`config.mk`:
```
export PLATFORM = ihp-sg13g2
export DESIGN_NAME = alu_result_stage
export DESIGN_NICKNAME = d
export VERILOG_FILES = /design/src/rtl/alu_pkg.sv /design/src/rtl/hilo_reg.sv /design/src/rtl/alu_result_stage.sv
export SDC_FILE = /design/constraint.sdc
export NUM_CORES = 1
export LEC_CHECK = 0
export BUFFER_PORTS_ARGS = -buffer_cell sg13g2_buf_2
export CORE_AREA = 24 24 187 174
export DETAILED_ROUTE_END_ITERATION = 16
export DIE_AREA = 0 0 211 198
export GPL_TIMING_DRIVEN = 0
export PLACE_DENSITY = 0.78
export SYNTH_ARGS = -nofsm -noshare
export SYNTH_HDL_FRONTEND = slang
export SYNTH_SLANG_ARGS = --single-unit
```
`constraint.sdc`:
```
create_clock -name clk -period 3.2 [get_ports clk]
set_clock_uncertainty 0.15 [all_clocks]
set_input_delay 0.48 -clock clk [delete_from_list [all_inputs] [get_ports clk]]
set_output_delay 0.48 -clock clk [all_outputs]
set_load 0.1 [all_outputs]
```
`src/rtl/alu_pkg.sv`:
```
// alu_pkg: funct codes, result-stage state encoding and datapath width shared by the ALU result stage.
package alu_pkg;
    localparam int DATA_W = 32;
    localparam logic [5:0] F_AND   = 6'd36;
    localparam logic [5:0] F_OR    = 6'd37;
    localparam logic [5:0] F_ADD   = 6'd32;
    localparam logic [5:0] F_SUB   = 6'd34;
    localparam logic [5:0] F_SLT   = 6'd42;
    localparam logic [5:0] F_SRL   = 6'd2;
    localparam logic [5:0] F_MULTU = 6'd25;
    localparam logic [5:0] F_MFHI  = 6'd16;
    localparam logic [5:0] F_MFLO  = 6'd18;
    typedef enum logic [1:0] {IDLE, MUL, MUL_PEND} state_e;
endpackage

```
`src/rtl/hilo_reg.sv`:
```
// hilo_reg: 64-bit HI/LO register with load enable, cleared by asynchronous reset.
module hilo_reg
    import alu_pkg::*;
#(
    parameter int W = DATA_W
) (
    input  logic           clk,
    input  logic           reset,
    input  logic           load_i,
    input  logic [2*W-1:0] d_i,
    output logic [W-1:0]   hi_o,
    output logic [W-1:0]   lo_o
);
    logic [2*W-1:0] hilo_q;
    always_ff @(posedge clk or posedge reset)
        if (reset) hilo_q <= '0;
        else if (load_i) hilo_q <= d_i;
    assign {hi_o, lo_o} = hilo_q;
endmodule

```
`src/rtl/alu_result_stage.sv`:
```
// alu_result_stage: registers the shifter/ALU/HI/LO selection by funct code and
// times the MULTU product capture into HI/LO.
module alu_result_stage #(
    parameter int MULT_CYCLES = 32,
    parameter int DATA_W      = alu_pkg::DATA_W
) (
    input  logic                clk,
    input  logic                reset,
    input  logic [5:0]          Signal,
    input  logic [DATA_W-1:0]   aluOut,
    input  logic [DATA_W-1:0]   shifterOut,
    input  logic [2*DATA_W-1:0] prodIn,
    output logic [DATA_W-1:0]   dataOut,
    output logic                dataValid,
    output logic                busy,
    output logic [DATA_W-1:0]   hiOut,
    output logic [DATA_W-1:0]   loOut
);
    import alu_pkg::*;
    localparam int CW = $clog2(MULT_CYCLES + 1);
    localparam logic [CW-1:0] CNT_MAX = CW'(MULT_CYCLES);
    state_e            state_q, state_d;
    logic [CW-1:0]     cnt_q, cnt_d;
    logic              pend_hi_q, pend_hi_d;
    logic [DATA_W-1:0] data_q, data_d;
    logic              valid_q, valid_d;
    logic              done, hilo_ld, is_alu, is_mf;
    logic [DATA_W-1:0] fwd;
    assign is_alu = Signal inside {F_AND, F_OR, F_ADD, F_SUB, F_SLT};
    assign is_mf  = Signal inside {F_MFHI, F_MFLO};
    assign done   = state_q != IDLE && cnt_q == CNT_MAX;
    assign fwd    = (state_q == MUL_PEND ? pend_hi_q : Signal == F_MFHI) ? prodIn[2*DATA_W-1:DATA_W] : prodIn[DATA_W-1:0];
    always_comb begin
        state_d   = state_q;
        cnt_d     = cnt_q;
        pend_hi_d = pend_hi_q;
        data_d    = data_q;
        valid_d   = 1'b0;
        hilo_ld   = 1'b0;
        if (state_q == IDLE) begin
            if (Signal == F_MULTU) begin
                state_d = MUL;
                cnt_d   = CW'(1);
            end
        end else if (done) begin
            state_d = IDLE;
            cnt_d   = '0;
            hilo_ld = 1'b1;
        end else begin
            cnt_d = cnt_q + 1'b1;
            if (state_q == MUL && is_mf) begin
                state_d   = MUL_PEND;
                pend_hi_d = Signal == F_MFHI;
            end
        end
        // A read that meets the capture edge gets the fresh product half directly.
        if (state_q == MUL_PEND) begin
            if (done) begin
                data_d  = fwd;
                valid_d = 1'b1;
            end
        end else if (is_alu || Signal == F_SRL) begin
            data_d  = is_alu ? aluOut : shifterOut;
            valid_d = 1'b1;
        end else if (is_mf && (state_q == IDLE || done)) begin
            data_d  = done ? fwd : (Signal == F_MFHI ? hiOut : loOut);
            valid_d = 1'b1;
        end
    end
    always_ff @(posedge clk or posedge reset)
        if (reset) begin
            state_q   <= IDLE;
            cnt_q     <= '0;
            pend_hi_q <= 1'b0;
            data_q    <= '0;
            valid_q   <= 1'b0;
        end else begin
            state_q   <= state_d;
            cnt_q     <= cnt_d;
            pend_hi_q <= pend_hi_d;
            data_q    <= data_d;
            valid_q   <= valid_d;
        end
    hilo_reg #(.W(DATA_W)) u_hilo (
        .clk   (clk),
        .reset (reset),
        .load_i(hilo_ld),
        .d_i   (prodIn),
        .hi_o  (hiOut),
        .lo_o  (loOut)
    );
    assign dataOut   = data_q;
    assign dataValid = valid_q;
    assign busy      = state_q != IDLE;
endmodule
```
==> flow_summary.json <==
{
  "status": "complete, but fails checks",
  "violations": "max-fanout violations",
  "cts_resized": 0,
  "drtIter0Drc": 309,
  "critPathSlowestCell": "buf_1",
  "hold_buffers": 0,
  "period_share_pct": 68.3,
  "syn_area_per_cell_um2": 20.3,
  "path_class": "input port to flip-flop",
  "tritoncts": "done",
  "crit_fanout": 8,
  "synthTopCellsByCount": "dfrbpq_1, mux2_1, mux2_2",
  "fanout_violations": 1,
  "syn_inst": 580,
  "yosysTopAreaCellShare_pct": 44.2,
  "htree_levels": 4,
  "diodes": 0,
  "die_h_um": 198,
  "yosysMostFrequentCell": "dfrbpq_1",
  "io_pins": 234,
  "period_needed_ps": 2190,
  "slew_violations": 0,
  "wire_per_inst_um": 36.1,
  "fmax_mhz": 457,
  "ys_top_cells_by_area": "dfrbpq_1, mux2_1, mux2_2, buf_8, a21oi_2",
  "p_leak_nw": 698,
  "clock_path_buffers": 2,
  "hold_class": "flip-flop to flip-flop",
  "vias": 5386,
  "grt_overflow_total": 0,
  "taps": 0,
  "maxCapViolations": 0,
  "cts_setup_buffers": 0,
  "ant_nets": 0,
  "cts_buffers": 17,
  "grt_pass1_vias": 5885,
  "start_kind": "input port",
  "rr_startpoint": "cnt_q[0]$_DFFE_PP0P_",
  "clkLatencyLatePin_ps": 300,
  "rows": 39,
  "worstSetupEndpointType": "flip-flop",
  "core_um2": 24000,
  "power_density_nw_per_um2": 420,
  "initial_core_util_pct": 49.0,
  "finish.net_count": 1024,
  "syn_area_um2": 11800,
  "cp-startpoint": "Signal[3]",
  "wl_um": 32200,
  "drt_first_pass_iters": 4,
  "grt_pass1_wl_um": 46300,
  "hold_viol": 0,
  "postPlaceCellArea_um2": 14300,
  "final_area_um2": 15100,
  "clock_sinks": 106,
  "grt_use_total_pct": 10.1,
  "ir_drop_uv": 7740,
  "ys_ff_latch": 106,
  "viasPerCell": 6.04,
  "cp.required_ps": 3220,
  "slew_headroom_pct": 76.2,
  "synth_top_area_cell": "dfrbpq_1",
  "yosys_warnings": 1,
  "synthDistinctLibCells": 30,
  "holdCritStartpoint": "cnt_q[5]$_DFFE_PP0P_",
  "total_power_mw": 6.33,
  "antenna_found_initial": 0,
  "syn_to_final_growth_pct": 28.1,
  "setup_viol": 0,
  "dieArea_um2": 41800,
  "worst_path_dominant_cell_family": "buffers and inverters",
  "crit_chain": "buf_2 > nor2b_2 > nand3b_1 > a21oi_1 > buf_2 > a22oi_1 > buf_4 > buf_8 > buf_1 > buf_16 > buf_1 > a21oi_2 > a22oi_1",
  "tightest_slew_ps": 596,
  "remaining_drc_errors": 0,
  "grt_start_max_net_pins": 17,
  "clk_pin_slew_ps": 30,
  "critPathBufInv": 7,
  "dieWidth_um": 211,
  "gp_congestion": 0.577,
  "yosys_most_used_dff": "dfrbpq_1",
  "dp_hpwl_um": 26200,
  "fin_setup_tns_ps": 0,
  "slowest_delay_ps": 300,
  "yosysSeqAreaShare_pct": 44.2,
  "arrival_ps": 2210,
  "synth_nets": 716,
  "io_buffers": 233,
  "drive_gt1_share_pct": 44.4,
  "rsz0062_at_grt": "false",
  "cts_root_buffer": "buf_8"
}
[cell families (layout without fill, tap and decap cells)]
group / Yosys count / count (layout) / share of synthesized area (%)
AO/OA/AOI/OAI: 119 / 119 / 11.2
XOR/XNOR: 1 / 1 / 0.123
buffers and inverters: 88 / 400 / 9.94
flip-flops: 106 / 106 / 44.2
multiplexers: 161 / 161 / 25.8
AND/OR/NAND/NOR: 105 / 105 / 8.78
[sequential cells by signal, indices dropped and copies added, names as in the netlist]
signal / flops
cnt_q: 6
dataOut: 32
dataValid: 1
pend_hi_q: 1
state_q: 2
u_hilo.hilo_q: 64
[through the flow]
| step | worst slack, ps | hold WS, ps | util (%) | std cells |
|---|---|---|---|---|
| floorplan | 540 | 113 | - | 580 |
| global placement | -261 | 122 | 57.8 | 813 |
| detailed placement | 709 | 138 | 59.5 | 869 |
| CTS | 1030 | 147 | 62.8 | 892 |
| global route | 927 | 158 | 62.8 | 892 |
| finish | 1010 | 144 | 62.8 | 892 |
[power breakdown]
group          internal, mW  total [mW]  switching (mW)
registers              2.30        2.46           0.161
clock network         0.754        1.15           0.392
logic                 0.795        2.73            1.93
total                  3.85        6.33            2.48
[final cells by class]
cell class                      instances  area, um2
Timing Repair Buffer                  289       2520
Fill cell                            1151       8930
Clock inverter                          6       32.7
Inverter                               40        220
Multi-Input combinational cell        386       5390
Sequential cell                       106       5190
Clock buffer                           17        749
Buffer                                 48        949
[per-layer routing]
layer | track usage, % | wire length, um | vias up
Metal2 | 24.3 | 17000 | 2554
Metal4 | 0.200 | 500 | 0
Metal5 | 0 | 0 | -
Metal1 | - | - | 2764
Metal3 | 16.6 | 14700 | 68
[placed cells by master, fill, tap and decap left out, types with 3 or more instances in the layout]
cell type  count
mux2_1       101
inv_1         45
nand3_1        6
buf_8         27
or3_1         32
mux2_2        60
o21ai_1       14
buf_2        240
and2_1         3
nor2_1        38
dfrbpq_1     106
buf_16        18
buf_4         12
nor2b_1        3
nor2_2         3
a21oi_1       37
buf_1         57
a22oi_1       36
a21oi_2       30
nand2_1       10
[worst paths after layout]
path / cells past startpoint / endpoint / slack (ps)
max: 13 / dataOut[9]$_DFFE_PP0P_ / 1010
min: 1 / cnt_q[5]$_DFFE_PP0P_ / 140
max reg2reg: 12 / dataOut[9]$_DFFE_PP0P_ / 1100
min reg2reg: 1 / cnt_q[5]$_DFFE_PP0P_ / 140
max in group asynchronous: 6 / dataOut[6]$_DFFE_PP0P_ / 1630
min in group asynchronous: 3 / u_hilo.hilo_q[60]$_DFFE_PP0P_ / 440
Power figures use the tool's default switching activity.
